[config.mk]
export PLATFORM = ihp-sg13g2
export DESIGN_NAME = cdb_arbiter
export DESIGN_NICKNAME = d
export VERILOG_FILES = /design/src/rtl/cdb_arbiter.sv
export SDC_FILE = /design/constraint.sdc
export NUM_CORES = 1
export LEC_CHECK = 0
export BUFFER_PORTS_ARGS = -buffer_cell sg13g2_buf_4
export CORE_ASPECT_RATIO = 1.4
export CORE_MARGIN = 20
export CORE_UTILIZATION = 45
export DETAILED_ROUTE_END_ITERATION = 10
export PLACE_DENSITY = 0.88
export SLEW_MARGIN = 0
export SYNTH_ARGS = -nofsm -noshare
export SYNTH_HDL_FRONTEND = slang
export SYNTH_SLANG_ARGS = --single-unit
[constraint.sdc]
create_clock -name clock -period 1.8 [get_ports clock]
set_input_delay 0.09 -clock clock [delete_from_list [all_inputs] [get_ports clock]]
set_output_delay 0.09 -clock clock [all_outputs]
set_load 0.01 [all_outputs]
[src/rtl/cdb_arbiter.sv]
// cdb_arbiter: round-robin arbiter driving a registered common data bus (CDB).
//
// Functional units present results on req_valid/req_tag/req_data and keep them
// stable until accepted. Exactly one (or no) requester is granted per cycle via
// the combinational req_ready vector; the winning tag/data/source index are
// broadcast on the CDB one cycle later.
//
// Ports:
//   clock         rising-edge clock
//   reset_n       synchronous active-low reset
//   req_valid     per-requester result valid
//   req_tag       packed per-requester tags, requester i at [i*TAG_W +: TAG_W]
//   req_data      packed per-requester data, requester i at [i*DATA_W +: DATA_W]
//   req_ready     one-hot or zero grant (combinational)
//   flush         branch-mispredict flush, blocks all grants this cycle
//   cdb_valid     broadcast valid (registered)
//   cdb_tag       broadcast tag (registered, held when idle)
//   cdb_data      broadcast data (registered, held when idle)
//   cdb_src       index of the winning requester (registered, held when idle)
//   conflict_cnt  saturating count of non-flush cycles with 2+ requesters valid
module cdb_arbiter #(
   parameter int unsigned NUM_REQ = 4,
   parameter int unsigned TAG_W   = 4,
   parameter int unsigned DATA_W  = 32,
   parameter int unsigned SRC_W   = 2
) (
   input  logic                        clock,
   input  logic                        reset_n,
   input  logic [NUM_REQ-1:0]          req_valid,
   input  logic [NUM_REQ*TAG_W-1:0]    req_tag,
   input  logic [NUM_REQ*DATA_W-1:0]   req_data,
   output logic [NUM_REQ-1:0]          req_ready,
   input  logic                        flush,
   output logic                        cdb_valid,
   output logic [TAG_W-1:0]            cdb_tag,
   output logic [DATA_W-1:0]           cdb_data,
   output logic [SRC_W-1:0]            cdb_src,
   output logic [15:0]                 conflict_cnt
);

   typedef enum logic [0:0] {StIdle, StBcast} state_e;

   state_e              state_q, state_d;
   logic [SRC_W-1:0]    ptr_q, ptr_d;
   logic [TAG_W-1:0]    cdb_tag_q, cdb_tag_d;
   logic [DATA_W-1:0]   cdb_data_q, cdb_data_d;
   logic [SRC_W-1:0]    cdb_src_q, cdb_src_d;
   logic [15:0]         cnt_q, cnt_d;

   logic [NUM_REQ-1:0]  grant;
   logic                xfer;
   int unsigned         idx;
   logic [SRC_W-1:0]    win_src;
   logic [TAG_W-1:0]    win_tag;
   logic [DATA_W-1:0]   win_data;
   logic                multi;

   // Round-robin search starting at ptr_q; the first valid requester wins.
   // Reset and flush both suppress every grant.
   always_comb begin
      grant = '0;
      xfer  = 1'b0;
      idx   = 0;
      if (reset_n && !flush) begin
         for (int unsigned k = 0; k < NUM_REQ; k++) begin
            idx = (32'(ptr_q) + k) % NUM_REQ;
            if (!xfer && req_valid[idx[SRC_W-1:0]]) begin
               xfer                  = 1'b1;
               grant[idx[SRC_W-1:0]] = 1'b1;
            end
         end
      end
   end

   // Select the winner's payload from the one-hot grant.
   always_comb begin
      win_src  = '0;
      win_tag  = '0;
      win_data = '0;
      for (int unsigned j = 0; j < NUM_REQ; j++) begin
         if (grant[j]) begin
            win_src  = SRC_W'(j);
            win_tag  = req_tag[j*TAG_W +: TAG_W];
            win_data = req_data[j*DATA_W +: DATA_W];
         end
      end
   end

   assign multi = ($countones(req_valid) > 1);

   always_comb begin
      state_d    = xfer ? StBcast : StIdle;
      ptr_d      = ptr_q;
      cdb_tag_d  = cdb_tag_q;
      cdb_data_d = cdb_data_q;
      cdb_src_d  = cdb_src_q;
      cnt_d      = cnt_q;
      if (xfer) begin
         ptr_d      = SRC_W'((32'(win_src) + 1) % NUM_REQ);
         cdb_tag_d  = win_tag;
         cdb_data_d = win_data;
         cdb_src_d  = win_src;
      end
      if (!flush && multi && (cnt_q != 16'hFFFF)) begin
         cnt_d = cnt_q + 16'd1;
      end
   end

   always_ff @(posedge clock) begin
      if (!reset_n) begin
         state_q    <= StIdle;
         ptr_q      <= '0;
         cdb_tag_q  <= '0;
         cdb_data_q <= '0;
         cdb_src_q  <= '0;
         cnt_q      <= '0;
      end else begin
         state_q    <= state_d;
         ptr_q      <= ptr_d;
         cdb_tag_q  <= cdb_tag_d;
         cdb_data_q <= cdb_data_d;
         cdb_src_q  <= cdb_src_d;
         cnt_q      <= cnt_d;
      end
   end

   assign req_ready    = grant;
   assign cdb_valid    = (state_q == StBcast);
   assign cdb_tag      = cdb_tag_q;
   assign cdb_data     = cdb_data_q;
   assign cdb_src      = cdb_src_q;
   assign conflict_cnt = cnt_q;

endmodule

== Yosys cells after proc, flatten, opt, wreduce, memory -nomap -nowiden ==
Index checks and enable logic that the tools add are counted.
W data, S select, Z words.

* Reductions and logical operators: 14
* Equal/unequal tests: 1
* Bitwise operators: 3
* Muxes and demuxes: 44
* Add/sub/neg operators: 8
* $lt $le $gt $ge: 9

{| class="wikitable"
|+ Operator list
! kind !! number
|-
| $mux W32 || 4
|-
| $mux W4 || 12
|-
| $mux W1 || 18
|-
| $add A16 B1 Y16 const B || 1
|-
| $ne A16 B16 Y1 const B || 1
|-
| $lt A2 B3 Y1 const B || 4
|-
| $or A4 B4 Y4 || 3
|-
| $logic_and A1 B1 Y1 || 10
|-
| $bmux W1 S2 || 4
|-
| $demux W1 S2 || 4
|-
| $ge A2 B1 Y1 const B || 4
|-
| $add A1 B1 Y2 || 2
|-
| $add A2 B1 Y2 const B || 2
|-
| $add A2 B2 Y2 const B || 2
|-
| $logic_not A1 Y1 || 4
|-
| $mux W2 || 2
|-
| $add A2 B2 Y3 || 1
|-
| $gt A3 B1 Y1 const B || 1
|}

* Output and inout port bits: 59
* Flip-flop bits (word level): 57

== Depth between registers and ports, before layout ==
Gate-level depths: netlist of the first run.

* Depth after elaboration: 20
* Gate-level depth with buffers: 8
* Gate-level depth less buffers: 5

== Worst setup path after synthesis of the first run ==
OpenSTA, ideal clock, no wires.

* Kind: reg2reg
* From: register ptr_q[1]
* To: register cdb_data_q[19] (netlist: cdb_data[19])
* Library setup time: 0.128 ns
* Data arrival time: 1.089 ns
* Path slack: 0.583 ns
* Cell stages (with the launch flop): 9
* Required time: 1.672 ns
* Path through: dfrbpq_1 buf_8 nor2b_2 a221oi_1 buf_4 nor4_2 buf_8 a22oi_1 a22oi_1

* Cells in the longest elaborated chain, start to end: 20
* Elaborated cells on any way between the ends: 60
* Classes of those cells: 3 x add/sub; 8 x order compare; 36 x mux; 3 x bitwise; 10 x reduce/logical

{| class="wikitable"
|+ Ends and longest elaborated chain
! item !! RTL line !! text
|-
| from (decl) || 44 || <nowiki>logic [SRC_W-1:0] ptr_q, ptr_d;</nowiki>
|-
| from (signal assigned) || 119 || <nowiki>ptr_q <= ptr_d;</nowiki>
|-
| parallel branches: the longest is 14 deep, another holds $lt A2 B3 Y1 || -- ||
|-
| $mux W4 * || 67 || <nowiki>if (!xfer && req_valid[idx[SRC_W-1:0]]) begin</nowiki>
|-
| $mux W4 * || 64 || <nowiki>if (reset_n && !flush) begin</nowiki>
|-
| net req_ready[0] || 32 || <nowiki>output logic [NUM_REQ-1:0] req_ready,</nowiki>
|-
| $mux W32 * (4 in series) || 81 || <nowiki>if (grant[j]) begin</nowiki>
|-
| to (signal assigned) || 121 || <nowiki>cdb_data_q <= cdb_data_d;</nowiki>
|-
| to (decl) || 46 || <nowiki>logic [DATA_W-1:0] cdb_data_q, cdb_data_d;</nowiki>
|}

Mark *: on every way through the listed nets, which the timed path passes. The select of a mux whose other input is x is not followed.
A chain may end at the register's enable or synchronous reset.

== Final worst setup path of the first run ==
* From: register ptr_q[1]
* To: register cdb_data_q[29] (netlist: cdb_data[29])

* Cells in the longest elaborated chain, start to end: 20
* Elaborated cells on any way between the ends: 60
* Classes of those cells: 3 x add/sub; 8 x order compare; 36 x mux; 3 x bitwise; 10 x reduce/logical

{| class="wikitable"
|+ Ends and longest elaborated chain
! item
|-
| parallel branches: the longest is 20 deep, another holds $lt A2 B3 Y1
|}

Several ways; the timed one is not identified. The select of a mux whose other input is x is not followed.

==> metrics.md, run 1 <==
| Metric | Value |
|---|---|
| WL/cell | 38.9 um |
| Die height | 177 um |
| Grt ovf | 0 |
| CP startpoint | ptr_q[1] |
| Metal4 Wirelength | 4340 um |
| Layout Nets | 886 |
| Tot GR Track Use | 0.159 |
| CP max FO | 7 |
| Final GP Congestion | between 0.6 and 0.7 |
| Post-synth top area share | 0.461 |
| Max Slew Vio Count | 0 |
| Worst ir drop on vdd | 8.39 mV |
| Root cell of the clock tree | buf_4 |
| Failing checks | fanout limit |
| Layout area overhead | 80.8% |
| TritonCTS clock tree | done |
| Setup TNS Final | 0 ns |
| Top_reg_cell synth | dfrbpq_1 |
| Number of placement rows | 35 |
| Metal3 Routed Length | 11100 um |
| Fin crit share | 0.966 |
| Synth warn | 1 |
| Max Cap Viol | 0 |
| Normalized max-slew margin | 0.767 |
| CP delay by family, top | buffers and inverters |
| Flop-to-flop setup slack | just over 0.06 ns |
| Core footprint | between 10000 and 15000 um2 |
| Area of the multi-input gates | 2860 um2 |
| Post-Syn Instances | 375 |
| Post-DP HPWL | 18100 um |
| CP bufs+invs | 4 |
| Die area | 24500 um2 |
| WP data required | 2.00 ns |
| Pin count of the biggest net entering global routing | 17 |
| Worst clock skew | 0.00621 ns |
| Final-report hold violation count | 0 |
| Tap cells | 0 |
| Fill cells | ~370 |
| CP cell instances | buf_2 > nor2b_2 > a221oi_1 > buf_2 > nor4_2 > buf_2 > a22oi_1 > dlygate4sd3_1 > a22oi_1 |
| Slowest cell on crit path | dlygate4sd3_1 |
| Clock Tree Buf Depth | 2 |
| Crit path top cell by count | buf_2 |
| CTS Buf Count | 17 |
| Vias | between 5000 and 6000 |
| Initial antenna violation count | 0 |
| Area leader, netlist | dfrbpq_1 |
| Initial DRC Count | 634 |
| Register area | 2790 um2 |
| Max-fanout violation count | 1 |
| CP startpoint kind | register |
| Seq/Total Area, Yosys | 0.461 |
| R2R depth | 9 |
| Initial Utilization | 0.470 |
| Period minus WS final | 1.74 ns |
| Worst min-delay path class | in -> reg |
| Post-synth cell types | 31 |
| DIE WIDTH | 138 um |
| Routed Antenna Nets | 0 |
| Critical path arrival | between 1.5 and 2 ns |
| H-Tree Depth | 4 |
| Worst hold path cell count | 3 |
| Clock slew at reported path FFs | ~0.040 ns |
| Worst reg2reg path startpoint | ptr_q[1] |
| Setup-failing EPs final | 0 |
| Number of port buffers | 209 |
| First-pass GRT wire length | approximately 41000 um |
| Mapped Area | 6050 um2 |
| Clock Sinks | 57 |
| Fmax | 0.575 GHz |
| Cell with the most instances after synthesis | a22oi_1 |
| DR pass1 iterations | 5 |
| Critical path endpoint category | register |
| Run status | finished with violations |
| Final Power | 3.73 mW |
| Critical R2R Capture | cdb_data[29] |
| DRC | 0 |
| Most instantiated cells after synthesis | 64 x a22oi_1, 57 x dfrbpq_1, 42 x a221oi_1 |
| Worst skew pair latency | 0.33 ns |
| Routed length on Metal2 | roughly 13000 um |
| Vias/cell | about 7 |
| CP max stage delay | 0.42 ns |
| DRT Wirelength | 28800 um |
| Share of cells above drive strength 1 | 0.332 |
| P per Cell Area | 341 nW/um2 |
| RSZ-0062 raised after global routing | false |
| Main area contributors after synthesis | dfrbpq_1 46%, a22oi_1 11%, a221oi_1 10%, nand2_1 4.6%, buf_1 3.2% |
| Worst-margin pin slew | 0.585 ns |
| Worst hold path endpoint | cdb_data[17] |
| Syn_area_per_cell | 16.1 um2 |
| Seq cells post-synth | 57 |
| Pleak | 258 nW |
| Startpoint of the worst hold path | req_data[17] |
| IO Count | 210 |
| Diodes inserted | 0 |
| Vias in the first global route | 4942 |
| Critical path class | reg -> reg |
==> through the flow <==
step	setup slack [ns]	std cells	hold WS (ns)	cell area (um2)	util
after floorplan	0.583	431	0.235	6460	-
after global placement	0.334	658	0.286	9600	0.745
after detailed placement	0.266	658	0.290	9600	0.745
after CTS	0.0190	733	0.00155	10900	0.843
after global routing	0.0230	740	0.00569	10900	0.849
final	0.0614	740	0.00840	10900	0.849
==> cells in the final DEF, fill, tap and decap left out, types with 2 or more instances in the layout <==
cell / instances
mux2_1: 5
inv_1: 18
nand2_1: 38
buf_1: 44
nand2b_1: 7
nor2_2: 2
buf_2: 12
dlygate4sd3_1: 53
o21ai_1: 17
nor2b_1: 3
a22oi_1: 64
nor3_1: 8
and3_1: 3
and2_1: 18
nand3_1: 7
nor4_1: 6
a221oi_1: 42
a21o_1: 2
nand3b_1: 3
buf_8: 18
xor2_1: 3
nand4_1: 6
and4_1: 5
buf_4: 211
tiehi: 57
a21oi_1: 9
or2_1: 2
nor2_1: 17
dfrbpq_1: 56
==> cells by family after synthesis <==
kind of cell | after synthesis | share of synthesized area
xor gates and xnor gates | 3 | 0.00719
buffers and inverters | 47 | 0.0663
DFF | 57 | 0.461
AOI/OAI and AO/OA | 134 | 0.259
muxes | 5 | 0.0150
and+or+nand+nor | 128 | 0.190
other | 1 | 0.00120
==> final cells by class <==
class                           instances  share of cell area
Clock buffer                           17              0.0358
Clock inverter                          7             0.00348
Inverter                               11             0.00547
Multi-Input combinational cell        270               0.261
Sequential cell                        57               0.255
Tie cell                               57              0.0378
Timing Repair Buffer                  321               0.401
==> worst reg2reg max path, stage by stage, from the launching register on <==
cell and delay, ns:
dfrbpq_2 0.22, buf_2 0.11, nor2b_2 0.10, a221oi_1 0.09
buf_2 0.14, nor4_2 0.15, buf_2 0.16, a22oi_1 0.11
dlygate4sd3_1 0.42, a22oi_1 0.10
==> what timing repair did <==
| item | in CTS | in global routing |
|---|---|---|
| endpoints found under the hold margin | 29 | 2 |
| hold buffers | 51 | 2 |
| gates resized for setup | 0 | 5 |
| setup endpoints to repair | 0 | 18 |
| setup buffers | 0 | 5 |
==> power breakdown <==
part           internal [mW]  total, mW  switching [mW]
sequential              1.82       1.87          0.0503
clock                  0.681       1.13           0.448
combinational          0.402      0.731           0.329
total                   2.91       3.73           0.827
==> how the worst max path moves through the flow <==
stage / end / slack (ns) / depth (start not counted)
floorplan: cdb_data[19] / 0.58 / 8
global placement: cdb_data[16] / 0.33 / 8
detailed placement: cdb_data[12] / 0.27 / 8
CTS: req_ready[0] / 0.02 / 7
global route: cdb_data[29] / 0.02 / 9
finish: cdb_data[29] / 0.06 / 9
==> metal layers <==
layer   part of all wire  GRT usage
Metal2              0.46      0.411
Metal3              0.38      0.212
Metal4              0.15     0.0436
Metal5            0.0070          0
==> state kept, by name (all words and copies together), names as in the netlist <==
register	count
ptr_q	2
cdb_src	2
cdb_tag	4
cdb_valid	1
cdb_data	32
conflict_cnt	16
No activity file was read; power rests on OpenSTA's default activity.
==> run 2: changes to the inputs <==
--- a/config.mk
+++ b/config.mk
@@ -6,7 +6,7 @@
 export NUM_CORES = 1
 export LEC_CHECK = 0
 export BUFFER_PORTS_ARGS = -buffer_cell sg13g2_buf_4
-export CORE_ASPECT_RATIO = 1.4
+export CORE_ASPECT_RATIO = 0.6
 export CORE_MARGIN = 20
 export CORE_UTILIZATION = 45
 export DETAILED_ROUTE_END_ITERATION = 10
==> run 2 against run 1 <==
  * The run still ends with fanout limit unresolved
  * Die area rose by 0.71%
  * Count of clock-buffer cells in the layout did not move
  * Combinational power fell by 17%
  * Non-clock buffer count fell by 54
  * Total power rose by 16%
==> metrics.md, run 2 (synthesis gave the netlist of run 1 again) <==
| Metric | Value |
|---|---|
| CP startpoint kind | register (unchanged) |
| Layout area overhead | 72.5% (was 80.8%) |
| H-Tree Depth | 4 (unchanged) |
| Most frequent cells in the layout | 209 x buf_4, 64 x a22oi_1, 57 x dfrbpq_1, 57 x tiehi, 45 x buf_1 (was 211 x buf_4, 64 x a22oi_1, 57 x tiehi) |
| Normalized max-slew margin | 0.816 (was 0.767) |
| Post-DP HPWL | 18100 um (about the same) |
| Critical path arrival | 1.78 ns (was 1.94 ns) |
| Vias in the first global route | 4327 (was 4942) |
| P per Cell Area | 415 nW/um2 (was 341 nW/um2) |
| Initial antenna violation count | 0 (unchanged) |
| Initial DRC Count | 368 (was 634) |
| CP startpoint | ptr_q[0] (was ptr_q[1]) |
| Fmax | 0.614 GHz (was 0.575 GHz) |
| Clock Sinks | 57 (unchanged) |
| Vias | 4234 (was 5188) |
| Fin cells | 686 (was 740) |
| Worst reg2reg path startpoint | ptr_q[0] (was ptr_q[1]) |
| Max Slew Vio Count | 0 (unchanged) |
| Commonest non-fill, non-tap cell in the layout | buf_4 (unchanged) |
| Core footprint | 13000 um2 (was 12900 um2) |
| Die area | 24600 um2 (was 24500 um2) |
| Placed Instances | 650 (was 658) |
| Vias/cell | 6.17 (was 7.01) |
| Number of placement rows | 23 (was 35) |
| Initial Utilization | 0.467 (was 0.470) |
| Fin crit share | 0.905 (was 0.966) |
| Run status | finished with violations (unchanged) |
| Routed length on Metal2 | 11700 um (was 13200 um) |
| Setup-failing EPs final | 0 (unchanged) |
| Diodes inserted | 0 (unchanged) |
| DR pass1 iterations | 5 (unchanged) |
| Layout Nets | 832 (was 886) |
| Grt ovf | 0 (unchanged) |
| Clock Tree Buf Depth | 2 (unchanged) |
| Final-report hold violation count | 0 (unchanged) |
| IO Count | 210 (unchanged) |
| Worst setup margin | 0.171 ns (was 0.0614 ns) |
| Number of port buffers | 209 (unchanged) |
| Tap cells | 0 (unchanged) |
| Final Power | 4.34 mW (was 3.73 mW) |
| Pin count of the biggest net entering global routing | 17 (unchanged) |
| Routed Antenna Nets | 0 (unchanged) |
| CTS Buf Count | 17 (unchanged) |
| Critical path class | reg -> reg (unchanged) |
| DRC | 0 (unchanged) |
| WL/cell | 33.8 um (was 38.9 um) |
| Max-fanout violation count | 1 (unchanged) |
| Final instance area | 10400 um2 (was 10900 um2) |
| RSZ-0062 raised after global routing | false (unchanged) |
| Fill cells | 475 (was 369) |
| Root cell of the clock tree | buf_8 (was buf_4) |
| Worst skew pair latency | 0.29 ns (was 0.33 ns) |
| Max reg flops | 32 (unchanged) |
| Max Cap Viol | 0 (unchanged) |
| Dpl cell area | 9490 um2 (was 9600 um2) |
| First-pass GRT wire length | 33600 um (was 40800 um) |
| Area of the multi-input gates | 2850 um2 (was 2860 um2) |
| Clock slew at reported path FFs | 0.03 ns (was 0.04 ns) |
| Register area | 2790 um2 (about the same) |
| Metal4 Wirelength | 1150 um (was 4340 um) |
| Failing checks | fanout limit (unchanged) |
| TritonCTS clock tree | done (unchanged) |
| Worst min-delay path class | in -> reg (unchanged) |
| Metal3 Routed Length | 10300 um (was 11100 um) |
| Worst slack at placement | 0.224 ns (was 0.266 ns) |
| Share of cells above drive strength 1 | 0.341 (was 0.332) |
| Startpoint of the worst hold path | req_data[87] (was req_data[17]) |
| Final GP Congestion | 0.636 (was 0.647) |
| Setup TNS Final | 0 ns (unchanged) |
| Tot GR Track Use | 0.122 (was 0.159) |
| Period minus WS final | 1.63 ns (was 1.74 ns) |
| Worst-margin pin slew | 0.460 ns (was 0.585 ns) |
| Worst clock skew | 0.00443 ns (was 0.00621 ns) |
| Critical path endpoint category | register (unchanged) |
| Die height | 130 um (was 177 um) |
| Pleak | 275 nW (was 258 nW) |
| Worst ir drop on vdd | 11.9 mV (was 8.39 mV) |
| WP data required | 1.95 ns (was 2.00 ns) |
| DIE WIDTH | 190 um (was 138 um) |
| CP max FO | 8 (was 7) |
| DRT Wirelength | 23200 um (was 28800 um) |
## run 2: cell types whose count changed in the layout (fill, tap and decap cells not counted)
cell and delta:
buf_1 +1, nor2_2 -1, buf_4 -2, dlygate4sd3_1 -45, dfrbpq_2 -1, buf_8 -17, nor2_1 +1, dfrbpq_1 +1
buf_2 -7, buf_16 +16
## run 2: cell type report
type | count | share of cell area
repair buffers | 267 | 0.339
inverters | 11 | 0.00573
tie cells | 57 | 0.0396
flip-flops and latches | 57 | 0.267
clock inverters | 7 | 0.00365
multi-input cells | 270 | 0.273
clock buffers | 17 | 0.0718
## run 2: layer usage
metal / up-vias / part of all wire / global-route usage
Metal4: 8 / 0.050 / 0.00341
Metal3: 182 / 0.44 / 0.195
Metal5: - / 0.0023 / 0
Metal1: 2053 / - / -
Metal2: 1991 / 0.50 / 0.303
## run 2: where the power goes
group          total, mW  switching [mW]  internal [mW]
Combinational      0.604           0.273          0.331
Sequential          1.87          0.0418           1.82
Clock               1.87           0.530           1.34
## run 2: through the flow
stage | hold slack, ns | util
after floorplan | 0.235 | -
after global placement | 0.285 | 0.732
after detailed placement | 0.292 | 0.732
after CTS | 0.00261 | 0.792
after global routing | -0.00449 | 0.805
final | 0.0196 | 0.805
## run 2: path summary, 6_finish.rpt
| path | end | slack [ns] | cells past startpoint |
|---|---|---|---|
| worst max-delay path | cdb_data[17] | 0.17 | 6 |
| worst min-delay path | cdb_data[23] | 0.02 | 3 |
| worst max register to register | cdb_data[17] | 0.17 | 6 |
| worst min register to register | cdb_data[26] | 0.30 | 2 |
## run 2: critical path, stage by stage, from the launching register on
cell and delay, ns:
dfrbpq_1 0.21, inv_1 0.10, a221oi_1 0.43, nor2_1 0.30
buf_2 0.20, a22oi_1 0.13, a22oi_1 0.11
## run 2: what timing repair did
| action | 4_1_cts | 5_1_grt |
|---|---|---|
| setup buffers | 0 | 4 |
| gates resized for setup | 0 | 0 |
| hold buffers | 0 | 8 |
| hold endpoints to repair | 0 | 6 |
| setup endpoints to repair | 0 | 1 |
